`config.mk`:
```
export PLATFORM = asap7
export DESIGN_NAME = fixed_point_addsub_pipe_flat
export DESIGN_NICKNAME = d
export VERILOG_FILES = /design/src/rtl/fixed_point_addsub_pipe_if.sv /design/src/rtl/fixed_point_addsub_pipe.sv /design/src/flat_wrapper.sv
export SDC_FILE = /design/constraint.sdc
export NUM_CORES = 1
export LEC_CHECK = 0
export ABC_AREA = 1
export BUFFER_PORTS_ARGS = -buffer_cell BUFx2_ASAP7_75t_R
export CAP_MARGIN = 20
export CORE_AREA = 1 1 13.2 13.4
export CORNER = BC
export DETAILED_ROUTE_END_ITERATION = 10
export DIE_AREA = 0 0 14.2 14.4
export PLACE_DENSITY = 0.86
export SYNTH_ARGS = -nofsm -noshare
export SYNTH_HDL_FRONTEND = slang
export SYNTH_SLANG_ARGS = --single-unit
```
`constraint.sdc`:
```
# times in ps, capacitances in fF
create_clock -name clk -period 560 [get_ports clk]
set_input_delay 84 -clock clk [delete_from_list [all_inputs] [get_ports clk]]
set_output_delay 84 -clock clk [all_outputs]
set_load 1 [all_outputs]
```
`src/rtl/fixed_point_addsub_pipe_if.sv`:
```
// Handshake bundle for the saturating fixed-point add/sub pipeline.
// The slave modport faces the arithmetic unit; the master modport faces its driver.
interface fixed_point_addsub_pipe_if #(
  parameter int N = 16
);
  logic         in_valid;
  logic         in_ready;
  logic [1:0]   in_op;
  logic [N-1:0] in_a;
  logic [N-1:0] in_b;
  logic         acc_clear;
  logic         clear_sticky;
  logic         out_valid;
  logic         out_ready;
  logic [N-1:0] out_result;
  logic         out_saturated;
  logic         sticky_saturated;

  modport slave (
    input  in_valid, in_op, in_a, in_b, acc_clear, clear_sticky, out_ready,
    output in_ready, out_valid, out_result, out_saturated, sticky_saturated
  );

  modport master (
    output in_valid, in_op, in_a, in_b, acc_clear, clear_sticky, out_ready,
    input  in_ready, out_valid, out_result, out_saturated, sticky_saturated
  );
endinterface

```
`src/rtl/fixed_point_addsub_pipe.sv`:
```
// Two-stage stall-all pipeline computing saturating signed Q(INT.FRAC) add, sub,
// negate and accumulate, with per-result and sticky saturation flags.
module fixed_point_addsub_pipe #(
  parameter int INTEGER_PART_WIDTH    = 8,
  parameter int FRACTIONAL_PART_WIDTH = 8
) (
  input  logic                      clk,
  input  logic                      rst_n,
  fixed_point_addsub_pipe_if.slave  bus_if
);
  localparam int N = INTEGER_PART_WIDTH + FRACTIONAL_PART_WIDTH;
  localparam logic [N-1:0] MAX_C = {1'b0, {(N-1){1'b1}}};
  localparam logic [N-1:0] MIN_C = {1'b1, {(N-1){1'b0}}};

  typedef enum logic [1:0] {
    OP_ADD = 2'b00,
    OP_SUB = 2'b01,
    OP_NEG = 2'b10,
    OP_ACC = 2'b11
  } op_e;

  // An (N+1)-bit exact result overflows N bits when its top two bits disagree.
  function automatic logic is_ovf(input logic [N:0] x);
    return x[N] ^ x[N-1];
  endfunction

  function automatic logic [N-1:0] clamp(input logic [N:0] x);
    if (x[N] ^ x[N-1]) begin
      return x[N] ? MIN_C : MAX_C;
    end else begin
      return x[N-1:0];
    end
  endfunction

  logic         advance_s, accept_s, transfer_s;
  op_e          op_s;
  logic [N:0]   a_ext_s, b_ext_s, acc_base_s, acc_sum_s, exact_s;
  logic [N-1:0] acc_sat_s;
  logic [N-1:0] acc_d, acc_q;
  logic         s1_valid_d, s1_valid_q;
  logic [N:0]   s1_sum_d, s1_sum_q;
  op_e          s1_op_d, s1_op_q;
  logic         s1_sat_d, s1_sat_q;
  logic         out_valid_d, out_valid_q;
  logic [N-1:0] out_result_d, out_result_q;
  logic         out_sat_d, out_sat_q;
  logic         sticky_d, sticky_q;

  always_comb begin
    advance_s  = !out_valid_q || bus_if.out_ready;
    accept_s   = bus_if.in_valid && advance_s;
    transfer_s = out_valid_q && bus_if.out_ready;
    op_s       = op_e'(bus_if.in_op);
    a_ext_s    = {bus_if.in_a[N-1], bus_if.in_a};
    b_ext_s    = {bus_if.in_b[N-1], bus_if.in_b};
    // A clear arriving with an ACC is applied before the add.
    acc_base_s = bus_if.acc_clear ? {(N+1){1'b0}} : {acc_q[N-1], acc_q};
    acc_sum_s  = acc_base_s + a_ext_s;
    acc_sat_s  = clamp(acc_sum_s);
    exact_s    = {(N+1){1'b0}};
    case (op_s)
      OP_ADD:  exact_s = a_ext_s + b_ext_s;
      OP_SUB:  exact_s = a_ext_s - b_ext_s;
      OP_NEG:  exact_s = {(N+1){1'b0}} - a_ext_s;
      OP_ACC:  exact_s = {acc_sat_s[N-1], acc_sat_s};
      default: exact_s = {(N+1){1'b0}};
    endcase
  end

  always_comb begin
    acc_d = acc_q;
    if (accept_s && (op_s == OP_ACC)) begin
      acc_d = acc_sat_s;
    end else if (bus_if.acc_clear) begin
      acc_d = {N{1'b0}};
    end else begin
      acc_d = acc_q;
    end
  end

  always_comb begin
    s1_valid_d = s1_valid_q;
    s1_sum_d   = s1_sum_q;
    s1_op_d    = s1_op_q;
    s1_sat_d   = s1_sat_q;
    if (advance_s) begin
      s1_valid_d = accept_s;
    end else begin
      s1_valid_d = s1_valid_q;
    end
    if (accept_s) begin
      s1_sum_d = exact_s;
      s1_op_d  = op_s;
      s1_sat_d = (op_s == OP_ACC) && is_ovf(acc_sum_s);
    end else begin
      s1_sum_d = s1_sum_q;
    end
  end

  // ACC results were clamped on entry, so their flag comes from stage 1.
  always_comb begin
    out_valid_d  = out_valid_q;
    out_result_d = out_result_q;
    out_sat_d    = out_sat_q;
    if (advance_s) begin
      out_valid_d = s1_valid_q;
    end else begin
      out_valid_d = out_valid_q;
    end
    if (advance_s && s1_valid_q) begin
      out_result_d = clamp(s1_sum_q);
      out_sat_d    = (s1_op_q == OP_ACC) ? s1_sat_q : is_ovf(s1_sum_q);
    end else begin
      out_result_d = out_result_q;
    end
    if (transfer_s && out_sat_q) begin
      sticky_d = 1'b1;
    end else if (bus_if.clear_sticky) begin
      sticky_d = 1'b0;
    end else begin
      sticky_d = sticky_q;
    end
  end

  always_ff @(posedge clk or negedge rst_n) begin
    if (!rst_n) begin
      acc_q        <= {N{1'b0}};
      s1_valid_q   <= 1'b0;
      s1_sum_q     <= {(N+1){1'b0}};
      s1_op_q      <= OP_ADD;
      s1_sat_q     <= 1'b0;
      out_valid_q  <= 1'b0;
      out_result_q <= {N{1'b0}};
      out_sat_q    <= 1'b0;
      sticky_q     <= 1'b0;
    end else begin
      acc_q        <= acc_d;
      s1_valid_q   <= s1_valid_d;
      s1_sum_q     <= s1_sum_d;
      s1_op_q      <= s1_op_d;
      s1_sat_q     <= s1_sat_d;
      out_valid_q  <= out_valid_d;
      out_result_q <= out_result_d;
      out_sat_q    <= out_sat_d;
      sticky_q     <= sticky_d;
    end
  end

  assign bus_if.in_ready         = advance_s;
  assign bus_if.out_valid        = out_valid_q;
  assign bus_if.out_result       = out_result_q;
  assign bus_if.out_saturated    = out_sat_q;
  assign bus_if.sticky_saturated = sticky_q;
endmodule
```
`src/flat_wrapper.sv`:
```
// flat-port wrapper written by rule: the top's interface ports become plain ports
module fixed_point_addsub_pipe_flat 
#(
  parameter int INTEGER_PART_WIDTH    = 8,
  parameter int FRACTIONAL_PART_WIDTH = 8
)
  (clk, rst_n, bus_if_in_valid, bus_if_in_op, bus_if_in_a, bus_if_in_b, bus_if_acc_clear, bus_if_clear_sticky, bus_if_out_ready, bus_if_in_ready, bus_if_out_valid, bus_if_out_result, bus_if_out_saturated, bus_if_sticky_saturated);
  fixed_point_addsub_pipe_if bus_if_i ();
  input  logic clk;
  input  logic rst_n;
  input wire logic [$bits(bus_if_i.in_valid)-1:0] bus_if_in_valid;
  input wire logic [$bits(bus_if_i.in_op)-1:0] bus_if_in_op;
  input wire logic [$bits(bus_if_i.in_a)-1:0] bus_if_in_a;
  input wire logic [$bits(bus_if_i.in_b)-1:0] bus_if_in_b;
  input wire logic [$bits(bus_if_i.acc_clear)-1:0] bus_if_acc_clear;
  input wire logic [$bits(bus_if_i.clear_sticky)-1:0] bus_if_clear_sticky;
  input wire logic [$bits(bus_if_i.out_ready)-1:0] bus_if_out_ready;
  output wire logic [$bits(bus_if_i.in_ready)-1:0] bus_if_in_ready;
  output wire logic [$bits(bus_if_i.out_valid)-1:0] bus_if_out_valid;
  output wire logic [$bits(bus_if_i.out_result)-1:0] bus_if_out_result;
  output wire logic [$bits(bus_if_i.out_saturated)-1:0] bus_if_out_saturated;
  output wire logic [$bits(bus_if_i.sticky_saturated)-1:0] bus_if_sticky_saturated;
  assign bus_if_i.in_valid = bus_if_in_valid;
  assign bus_if_i.in_op = bus_if_in_op;
  assign bus_if_i.in_a = bus_if_in_a;
  assign bus_if_i.in_b = bus_if_in_b;
  assign bus_if_i.acc_clear = bus_if_acc_clear;
  assign bus_if_i.clear_sticky = bus_if_clear_sticky;
  assign bus_if_i.out_ready = bus_if_out_ready;
  assign bus_if_in_ready = bus_if_i.in_ready;
  assign bus_if_out_valid = bus_if_i.out_valid;
  assign bus_if_out_result = bus_if_i.out_result;
  assign bus_if_out_saturated = bus_if_i.out_saturated;
  assign bus_if_sticky_saturated = bus_if_i.sticky_saturated;
  fixed_point_addsub_pipe #(.INTEGER_PART_WIDTH(INTEGER_PART_WIDTH), .FRACTIONAL_PART_WIDTH(FRACTIONAL_PART_WIDTH)) u_core (.clk(clk), .rst_n(rst_n), .bus_if(bus_if_i));
endmodule
```
==> metrics, run 1 <==
CORE AREA=between 100 and 150 sq um; Worst VDD drop=around 1.9 mV; # resized after CTS=0; vias per cell=6.63; max-slew violations=0; Initial Utilization=0.599; TritonCTS clock tree=built; origin of the worst setup path=bus_if_acc_clear; Die H=14.4 um; Pwr Total=0.552 mW; largest net degree at the start of global routing=57; number of global-route vias before repair=5928; IO buf count=59; Startpoint Class=primary input; Clk Latency, worst-skew pair=between 40 and 50 ps; CP Capture Type=flop; boundary pin count=60; routed via count=6413; min Tclk post-route=476 ps; Num CTS Buffers=5; hold_buf cts=0; CTS Root Cell=BUFx4; violation count after the first detailed-routing iteration=78; worst path cell trace=BUFx2 > INVx1 > AND3x1 > NOR2x1 > AO21x1 > AOI21x1 > OAI21x1 > AOI21x1 > OAI21x1 > AND2x2 > OA22x2 > FAx1 > NOR2x1 > NOR2x1 > AND2x2 > AO32x1 > OR2x2 > AO21x1; Antenna Nets Post-Route=0; Routed wire per std cell=1.69 um; Placed Area=~96 sq um; post-route cell area=96.5 sq um; max incr delay on CP=53 ps; Overflow after GRT=0; fill count=838; fin crit share=0.850; Top FF cell, synth=DFFASRHQNx1; Worst R2R Setup Slack=between 100 and 150 ps; Slew HR=0.408; data required time at the worst endpoint=601 ps; DPL Wire Length=1420 um; status=finished, final reports clean; Most common cell on crit path=NOR2x1; worst min path class=flop to flop; commonest cells after routing, fill and taps aside=INVx1, NAND2x1, OAI21x1; final setup vio count=0; Critical Path AT=517 ps; post-CTS setup buffer count=0; commonest non-fill, non-tap cell in the layout=INVx1; clk_skew=4.32 ps; leakage=around 52 nW; Post-Route WL=between 1500 and 2000 um; setup TNS=0 ps; Post-Synthesis Cells=between 700 and 800; DRT M2 WL=588 um; final hold viol count=0; async set-or-reset flop fraction in the synthesized netlist=1.00; Clock Sinks=56; sequential share of the synthesized area=0.240; clock buffer depth=2; ant diodes=0; Layout Nets=921; clock slew at reported path FFs=22 ps; Die ar.=204 sq um; YS warnings=1; H-tree depth=2; Yosys reg bits=56; GP Congestion=0.601; Worst Setup EP=u_core.s1_sum_q[6]$_DFFE_PN0P_; R2R cell count=18; Die Span X=~14 um; M3 wire length=between 800 and 900 um; WL M4=210 um; crit-path max FO=13; PD cells=approximately 5700 mW/mm^2; RSZ-0062 raised after global routing=no; share of layout cells above drive strength 1=0.205; maxcap violations=0; Syn Std Cell Area=88.5 sq um; drc violations=0; worst slew pin tran=190 ps; first-pass GRT wire length=2680 um; crit path max-delay cell type=FAx1; Syn Area/Cell=0.113 sq um; R2R Path End=u_core.s1_sum_q[6]$_DFFE_PN0P_; CP Class=primary input to flop; DRT Pass-1 Iters=3; Global Route Usage Sum=0.101; Crit Reg-Reg Startpoint=u_core.acc_q[10]$_DFFE_PN0P_; Unique masters post-synth=36; Rows=45; Layout area overhead=9.05%; FMAX=2100 MHz
registers in the layout, summed over array words and instances (netlist names):
name	flops
u_core.s1_sat_q	1
u_core.acc_q	16
u_core.bus_if.out_valid	1
u_core.bus_if.out_result	16
u_core.s1_op_q	2
u_core.bus_if.out_saturated	1
u_core.s1_sum_q	17
u_core.bus_if.sticky_saturated	1
u_core.s1_valid_q	1
worst max-delay path, delay by kind of cell:
kind / cells / cell delay [ps]
simple gates: 7 / 192
compound gates: 8 / 139
fa+ha+maj: 1 / 53
buf+inv: 2 / 43
synthesized netlist by cell type, types with 5 or more instances:
cell type / number / share of area
INVx1: 146 / 0.072
NAND2x1: 81 / 0.080
OAI21x1: 81 / 0.11
NOR2x1: 78 / 0.077
AO21x1: 69 / 0.068
AOI21x1: 56 / 0.074
DFFASRHQNx1: 56 / 0.24
AND2x2: 27 / 0.027
XOR2x2: 25 / 0.045
AND3x1: 23 / 0.023
BUFx2: 22 / 0.018
OA21x2: 22 / 0.025
NAND3x1: 16 / 0.029
AO32x1: 12 / 0.016
NAND2x2: 10 / 0.016
INVx2: 6 / 0.0040
OR2x2: 6 / 0.0059
MAJx2: 5 / 0.0074
NOR2x2: 5 / 0.0082
through the flow:
stage	util	hold slack [ps]	cells	worst slack, ps
3_5_place_dp	0.649	38.2	961	40.8
5_1_grt	0.653	39.5	968	68.0
2_1_floorplan	-	36.8	838	83.6
4_1_cts	0.653	38.5	968	86.0
3_3_place_gp	0.649	37.9	961	49.6
6_report	0.653	38.0	968	84.1
cell type report:
type                            instances  area, sq um  area share
Clock buffer                            5        0.510     0.00529
Multi-Input combinational cell        545         58.2       0.604
Inverter                              154         6.88      0.0713
Sequential cell                        56         21.2       0.220
Tie cell                               56         2.45      0.0254
Clock inverter                          2        0.146     0.00151
Tap cell                               90         2.62      0.0272
Timing Repair Buffer                   60         4.39      0.0455
power by group:
part | internal [mW] | switching (mW)
sequential | 0.172 | 0.0278
clock | 0.0237 | 0.0486
combinational | 0.119 | 0.161
total | 0.315 | 0.237
metal layers:
| metal | track usage | up-vias | part of all wire |
|---|---|---|---|
| M7 | 0 | - | 0 |
| M6 | 0 | 0 | 0 |
| M5 | 0.0190 | 0 | 0.020 |
| M4 | 0.0198 | 29 | 0.13 |
| M3 | 0.204 | 358 | 0.49 |
| M2 | 0.246 | 3387 | 0.36 |
| M1 | - | 2639 | - |
cells by family (layout without fill, tap and decap cells):
kind of cell	Yosys count	count (layout)	synth area share
AND/OR/NAND/NOR	254	254	0.278
other	1	56	0.000494
buffers and inverters	181	221	0.101
AO/OA/AOI/OAI	255	255	0.315
XOR/XNOR	28	28	0.0509
flip-flops	56	56	0.240
adder cells (fa/ha/maj)	8	8	0.0143
worst min-delay path by stage:
stage,from,endpoint,cells after the start,slack [ps]
after detailed placement,u_core.bus_if.out_result[13]$_DFFE_PN0P_,u_core.bus_if.out_result[13]$_DFFE_PN0P_,1,38
final,u_core.bus_if.out_result[13]$_DFFE_PN0P_,u_core.bus_if.out_result[13]$_DFFE_PN0P_,1,38
after CTS,u_core.bus_if.out_result[13]$_DFFE_PN0P_,u_core.bus_if.out_result[13]$_DFFE_PN0P_,1,38
after global placement,u_core.bus_if.out_result[11]$_DFFE_PN0P_,u_core.bus_if.out_result[11]$_DFFE_PN0P_,1,38
after global routing,u_core.bus_if.out_result[11]$_DFFE_PN0P_,u_core.bus_if.out_result[11]$_DFFE_PN0P_,1,40
after floorplan,u_core.s1_sum_q[5]$_DFFE_PN0P_,u_core.s1_sum_q[5]$_DFFE_PN0P_,1,37
(Power assumes the default switching activity.)
==> inputs of run 2 (changes only) <==
--- a/config.mk
+++ b/config.mk
@@ -8,11 +8,11 @@
 export ABC_AREA = 1
 export BUFFER_PORTS_ARGS = -buffer_cell BUFx2_ASAP7_75t_R
 export CAP_MARGIN = 20
-export CORE_AREA = 1 1 13.2 13.4
+export CORE_AREA = 1 1 13.8 14
 export CORNER = BC
 export DETAILED_ROUTE_END_ITERATION = 10
-export DIE_AREA = 0 0 14.2 14.4
-export PLACE_DENSITY = 0.86
+export DIE_AREA = 0 0 14.8 15
+export PLACE_DENSITY = 0.82
 export SYNTH_ARGS = -nofsm -noshare
 export SYNTH_HDL_FRONTEND = slang
 export SYNTH_SLANG_ARGS = --single-unit
==> constraint.sdc (replaced) <==
# times in ps, capacitances in fF
create_clock -name clk -period 430 [get_ports clk]
set_input_delay 64.5 -clock clk [delete_from_list [all_inputs] [get_ports clk]]
set_output_delay 64.5 -clock clk [all_outputs]
set_load 1 [all_outputs]
==> run 2 against run 1 <==
Compared with the run above:
- count of clock-buffer cells in the layout grew 1
- setup slack lost 47 ps
- critical path depth grew 1
- non-clock buffer count grew 17
- largest power group unchanged
==> metrics, run 2 (same netlist as run 1, synthesis figures left out) <==
status=finished, final reports clean; max-slew violations=0 (unchanged); M3 wire length=815 um (+1.5%); RSZ-0062 raised after global routing=no; Antenna Nets Post-Route=0 (unchanged); first-pass GRT wire length=2790 um (+4.0%); Worst VDD drop=3.08 mV (+65%); Num CTS Buffers=5 (unchanged); final setup vio count=0 (unchanged); Pwr Total=0.746 mW (+35%); post-route cell area=98.9 sq um (+2.5%); R2R cell count=19 (+1); share of layout cells above drive strength 1=0.229 (+0.0238); P_sw=0.314 mW (+32%); data required time at the worst endpoint=461 ps (-140 ps); Slew HR=0.351 (-0.0564); hold_buf cts=0 (unchanged); worst slew pin tran=208 ps (+18.1 ps); CP Capture Type=flop; min Tclk post-route=between 300 and 400 ps; largest net degree at the start of global routing=57 (unchanged); number of global-route vias before repair=6069 (+2.4%); worst min path class=primary input to flop; Overflow after GRT=0 (unchanged); clock share of power=0.153 (+0.022); setup TNS=0 ps (unchanged); commonest non-fill, non-tap cell in the layout=INVx1; origin of the worst setup path=u_core.acc_q[10]$_DFFE_PN0P_; clk_skew=3.77 ps (-0.554 ps); drc violations=0 (unchanged); clock buffer depth=2 (unchanged); Setup WS pre-CTS=-2.14 ps (-42.9 ps); R2R Path End=u_core.s1_sum_q[9]$_DFFE_PN0P_; # resized after CTS=0 (unchanged); Gate power share=0.499 (-0.008); Layout Nets=938 (+1.8%); Layout area overhead=11.8%; Post-Route WL=1660 um (+1.4%); Biggest register=u_core.s1_sum_q; Clock Sinks=56 (unchanged); FMAX=2550 MHz; ant diodes=0 (unchanged); Global Route Usage Sum=0.0957 (-0.00491); Placed Area=97.9 sq um (+2.2%); final worst slack=37.1 ps (-47.0 ps); CP Class=flop to flop; IO buf count=59 (unchanged); Rows=47 (+4.4%); Die ar.=222 sq um (+8.6%); DRT Pass-1 Iters=3 (unchanged); Die H=15 um (+4.2%); routed via count=6431 (+0.28%); fin crit share=0.914; leakage=53.8 nW (+3.9%); post-CTS setup buffer count=0 (unchanged); hold slack=32.6 ps (-5.42 ps); Cell Int Power=0.432 mW (+37%); DRT M2 WL=628 um (+6.8%); commonest cells after routing, fill and taps aside=INVx1, NAND2x1, OAI21x1; Worst R2R Setup Slack=37 ps (-76 ps); CORE AREA=162 sq um (+9.6%); fin cells=990 (+2.3%); cell count after placement=982 (+2.2%); fin util=0.612 (-0.0419); crit-path max FO=6 (-7); H-tree depth=2 (unchanged); Largest register FFs=17 (unchanged); sw frac=0.421 (-0.00902); Critical Path AT=424 ps (-93 ps); Crit Reg-Reg Startpoint=u_core.acc_q[10]$_DFFE_PN0P_; Clk Latency, worst-skew pair=45 ps (about the same); clock slew at reported path FFs=23 ps (about the same); Die Span X=14.8 um (+4.2%); Initial Utilization=0.547 (-0.0522); final hold viol count=0 (unchanged); violation count after the first detailed-routing iteration=96 (+23%); boundary pin count=60 (unchanged); Worst Setup EP=u_core.s1_sum_q[9]$_DFFE_PN0P_; GP Congestion=0.592 (-1.4%); vias per cell=6.50 (-1.9%); Startpoint Class=flop; Routed wire per std cell=1.67 um (-0.85%); TritonCTS clock tree=built; maxcap violations=0 (unchanged); CTS Root Cell=BUFx4; WL M4=182 um (-13%); sequential share of power=0.349 (-0.013); DPL Wire Length=1450 um (+2.7%); PD cells=7540 mW/mm^2 (+32%)
-- run 2: changes by cell type in the layout (fill, tap and decap cells not counted), moves of 2 or more --
cell    before  now
NOR2x1      78   74
NOR2x2       5    9
INVx5        0    2
INVx3        4    2
AND3x4       0    2
AND3x1      23   21
BUFx3        1   18
-- run 2: final cells by class --
cell class,count,area (sq um)
clock inverter,2,0.204
fill,924,62.8
timing repair buffer,77,5.88
clock buffer,6,0.744
tie,56,2.45
multi-input combinational,545,58.8
inverter,154,6.90
tap,94,2.74
sequential,56,21.2
-- run 2: worst max-delay path: stages, from the launching register on --
cell	delay, ps
DFFASRHQNx1	49
INVx1	14
AND3x1	24
INVx1	9
NAND2x1	11
INVx1	9
AND2x2	16
AO21x1	16
AOI21x1	13
OAI21x1	11
AND2x2	18
OA22x2	21
FAx1	53
AND2x2	28
NOR2x2	14
AND2x4	20
OA21x2	16
AO21x1	16
NOR2x1	9
NAND2x1	10
-- run 2: power groups by stage --
stage / Clock (mW) / Sequential (mW) / Combinational, mW
4_1_cts: 0.115 / 0.261 / 0.374
2_1_floorplan: 0 / 0.260 / 0.302
6_report: 0.114 / 0.260 / 0.372
3_3_place_gp: 0 / 0.265 / 0.370
3_5_place_dp: 0 / 0.266 / 0.374
5_1_grt: 0.120 / 0.264 / 0.393
-- run 2: worst min path at each step --
stage                                                       start                                          to  slack (ps)  cells after the start
after global routing                          bus_if_clear_sticky  u_core.bus_if.sticky_saturated$_DFFE_PN0P_          31                      3
after floorplan                    u_core.s1_sum_q[5]$_DFFE_PN0P_              u_core.s1_sum_q[5]$_DFFE_PN0P_          37                      1
final                                         bus_if_clear_sticky  u_core.bus_if.sticky_saturated$_DFFE_PN0P_          33                      3
after global placement    u_core.bus_if.out_result[9]$_DFFE_PN0P_     u_core.bus_if.out_result[9]$_DFFE_PN0P_          38                      1
after detailed placement  u_core.bus_if.out_result[9]$_DFFE_PN0P_     u_core.bus_if.out_result[9]$_DFFE_PN0P_          38                      1
after CTS                                     bus_if_clear_sticky  u_core.bus_if.sticky_saturated$_DFFE_PN0P_          32                      3
-- run 2: metal layers --
metal,part of all wire,track usage
M7,0,0
M6,0,0
M5,0.019,0.0162
M4,0.11,0.0170
M3,0.49,0.193
M2,0.38,0.238
==> inputs of run 3 (changes only) <==
--- a/config.mk
+++ b/config.mk
@@ -8,11 +8,13 @@
 export ABC_AREA = 1
 export BUFFER_PORTS_ARGS = -buffer_cell BUFx2_ASAP7_75t_R
 export CAP_MARGIN = 20
-export CORE_AREA = 1 1 13.8 14
+export CELL_PAD_IN_SITES_DETAIL_PLACEMENT = 1
+export CELL_PAD_IN_SITES_GLOBAL_PLACEMENT = 2
+export CORE_AREA = 2.5 2.5 18.5 18.7
 export CORNER = BC
 export DETAILED_ROUTE_END_ITERATION = 10
-export DIE_AREA = 0 0 14.8 15
-export PLACE_DENSITY = 0.82
+export DIE_AREA = 0 0 21 21.2
+export PLACE_DENSITY = 0.83
 export SYNTH_ARGS = -nofsm -noshare
 export SYNTH_HDL_FRONTEND = slang
 export SYNTH_SLANG_ARGS = --single-unit
==> run 3 against run 2 <==
Compared with the run above:
- clock power shrank 17%
- power decreased by 1.4%
- highest routed layer unchanged
- design area grew 1.3%
- first-iteration DRC count down 22%
- maximum frequency rose by 0.82%
==> metrics, run 3 (same netlist as run 1, synthesis figures left out) <==
number of global-route vias before repair=6347 (+4.6%); Initial Utilization=0.349 (-0.198); worst path cell trace=INVx1 > AND3x1 > INVx1 > NAND2x1 > INVx1 > AND2x2 > AO21x1 > AOI21x1 > OAI21x1 > AND2x2 > OA22x2 > FAx1 > AND2x2 > NOR2x2 > BUFx6f > INVx1 > AOI21x1 > NAND2x1 > AOI21x1 > NOR2x1 > AOI21x1; Antenna Nets Post-Route=0 (unchanged); IO buf count=59 (unchanged); min Tclk post-route=390 ps (-3.18 ps); Overflow after GRT=0 (unchanged); fin crit share=0.906 (-0.00740); drc violations=0 (unchanged); first-pass GRT wire length=3400 um (+22%); clock buffer depth=2 (unchanged); Die ar.=445 sq um (+100%); share of layout cells above drive strength 1=0.236 (+0.00682); TritonCTS clock tree=built; final setup vio count=0 (unchanged); maxcap violations=0 (unchanged); CP delay by family, top=simple AND/OR/NAND/NOR gates; Layout area overhead=13.3%; R2R Path End=u_core.s1_sum_q[14]$_DFFE_PN0P_; max incr delay on CP=54 ps (about the same); CP Class=flop to flop; Rows=59 (+26%); hold_buf cts=0 (unchanged); # resized after CTS=0 (unchanged); CTS Root Cell=BUFx4; data required time at the worst endpoint=463 ps (+2 ps); routed via count=6577 (+2.3%); FMAX=2570 MHz (+0.82%); violation count after the first detailed-routing iteration=75 (-22%); R2R cell count=21 (+2); setup TNS=0 ps (unchanged); DRT M2 WL=923 um (+47%); Gate power share=0.516 (+0.017); CORE AREA=254 sq um (+57%); clk_skew=4.82 ps (+1.05 ps); Post-Route WL=2170 um (+31%); post-CTS setup buffer count=0 (unchanged); DRT Pass-1 Iters=4 (+1); M3 wire length=1010 um (+24%); sw frac=0.432 (+0.0113); fill count=1708 (+85%); final hold viol count=0 (unchanged); H-tree depth=2 (unchanged); fin util=0.395 (-0.217); ant diodes=0 (unchanged); CP Depth=21 (+2); boundary pin count=60 (unchanged); vias per cell=6.44 (-0.93%); Clock Sinks=56 (unchanged); Worst Setup EP=u_core.s1_sum_q[14]$_DFFE_PN0P_; Global Route Usage Sum=0.0590 (-0.0367); clock slew at reported path FFs=23 ps (about the same); Die H=21.2 um (+41%); Cell Int Power=0.418 mW (-3.3%); WL M4=179 um (-1.6%); Largest register FFs=17 (unchanged); RSZ-0062 raised after global routing=no; worst min path class=primary input to flop; GP Congestion=0.558 (-5.7%); max-slew violations=0 (unchanged); worst slew pin tran=188 ps (-19.4 ps); clock share of power=0.129 (-0.024); crit-path max FO=6 (unchanged); Die Span X=21 um (+42%); Num CTS Buffers=5 (unchanged); PD cells=7340 mW/mm^2 (-2.7%); Slew HR=0.412 (+0.0607); Worst R2R Setup Slack=40 ps (+3 ps); DPL Wire Length=1910 um (+31%); P_sw=0.318 mW (+1.3%); origin of the worst setup path=u_core.acc_q[10]$_DFFE_PN0P_; commonest non-fill, non-tap cell in the layout=INVx1; CP Capture Type=flop; Startpoint Class=flop; Critical Path AT=423 ps (about the same); Biggest register=u_core.s1_sum_q; crit path max-delay cell type=FAx1; Worst VDD drop=3.59 mV (+17%); commonest cells after routing, fill and taps aside=INVx1, NAND2x1, OAI21x1; sequential share of power=0.354 (+0.005); Bufs and invs on worst path=5 (+2); Clk Latency, worst-skew pair=46 ps (about the same); Routed wire per std cell=2.12 um (+26%); Layout Nets=947 (+0.96%); status=finished, final reports clean; Crit Reg-Reg Startpoint=u_core.acc_q[10]$_DFFE_PN0P_; leakage=54.4 nW (+1.2%); largest net degree at the start of global routing=57 (unchanged)
-- run 3: cell types whose count changed in the layout (fill, tap and decap cells not counted), sizes merged --
cell and change:
BUF +8
-- run 3: worst reg2reg max path, stage by stage, from the launching register on --
cell and delay [ps]:
DFFASRHQNx1 50, INVx1 15, AND3x1 25, INVx1 9, NAND2x1 11, INVx1 9, AND2x2 16, AO21x1 16
AOI21x1 13, OAI21x1 12, AND2x2 19, OA22x2 21, FAx1 54, AND2x2 28, NOR2x2 10, BUFx6f 16
INVx1 8, AOI21x1 10, NAND2x1 8, AOI21x1 11, NOR2x1 11, AOI21x1 9
-- run 3: per-layer routing --
metal,up-vias,GRT usage,part of all wire
M7,-,0,0
M6,0,0,0
M5,0,0.0116,0.023
M4,29,0.0147,0.083
M3,223,0.117,0.47
M2,3634,0.142,0.43
M1,2691,-,-
-- run 3: worst min-delay path by stage --
stage                                             from                                          to  slack [ps]  cells after the start
4_1_cts                            bus_if_clear_sticky  u_core.bus_if.sticky_saturated$_DFFE_PN0P_          31                      3
3_3_place_gp   u_core.bus_if.out_result[8]$_DFFE_PN0P_     u_core.bus_if.out_result[8]$_DFFE_PN0P_          38                      1
3_5_place_dp   u_core.bus_if.out_result[4]$_DFFE_PN0P_     u_core.bus_if.out_result[4]$_DFFE_PN0P_          38                      1
2_1_floorplan           u_core.s1_sum_q[5]$_DFFE_PN0P_              u_core.s1_sum_q[5]$_DFFE_PN0P_          37                      1
6_report                           bus_if_clear_sticky  u_core.bus_if.sticky_saturated$_DFFE_PN0P_          32                      3
5_1_grt                            bus_if_clear_sticky  u_core.bus_if.sticky_saturated$_DFFE_PN0P_          31                      3
-- run 3: cell type report --
type                    count  area (sq um)  area share
repair buffers             86          6.78      0.0677
tie cells                  56          2.45      0.0244
inverters                 154          6.90      0.0688
well taps                 118          3.44      0.0343
multi-input cells         545          58.8       0.586
clock buffers               5         0.510     0.00509
flip-flops and latches     56          21.2       0.212
clock inverters             2         0.146     0.00145
-- run 3: through the flow --
stage               total power, mW  std cells  area, sq um  setup WS (ps)  hold slack (ps)
detailed placement            0.653       1015         99.6           1.41             38.2
finish                        0.736       1022          100           40.3             31.9
global route                  0.773       1022          100           22.5             30.9
CTS                           0.745       1022          100           41.0             31.2
global placement              0.650       1015         99.6           8.43             37.9
floorplan                     0.562        838         91.4           1.17             36.8
-- run 3: power by group through the flow --
stage | Sequential (mW) | Clock, mW | Combinational, mW
finish | 0.261 | 0.0951 | 0.380
global route | 0.265 | 0.102 | 0.405
CTS | 0.262 | 0.0970 | 0.386
detailed placement | 0.267 | 0 | 0.386
global placement | 0.266 | 0 | 0.384
floorplan | 0.260 | 0 | 0.302
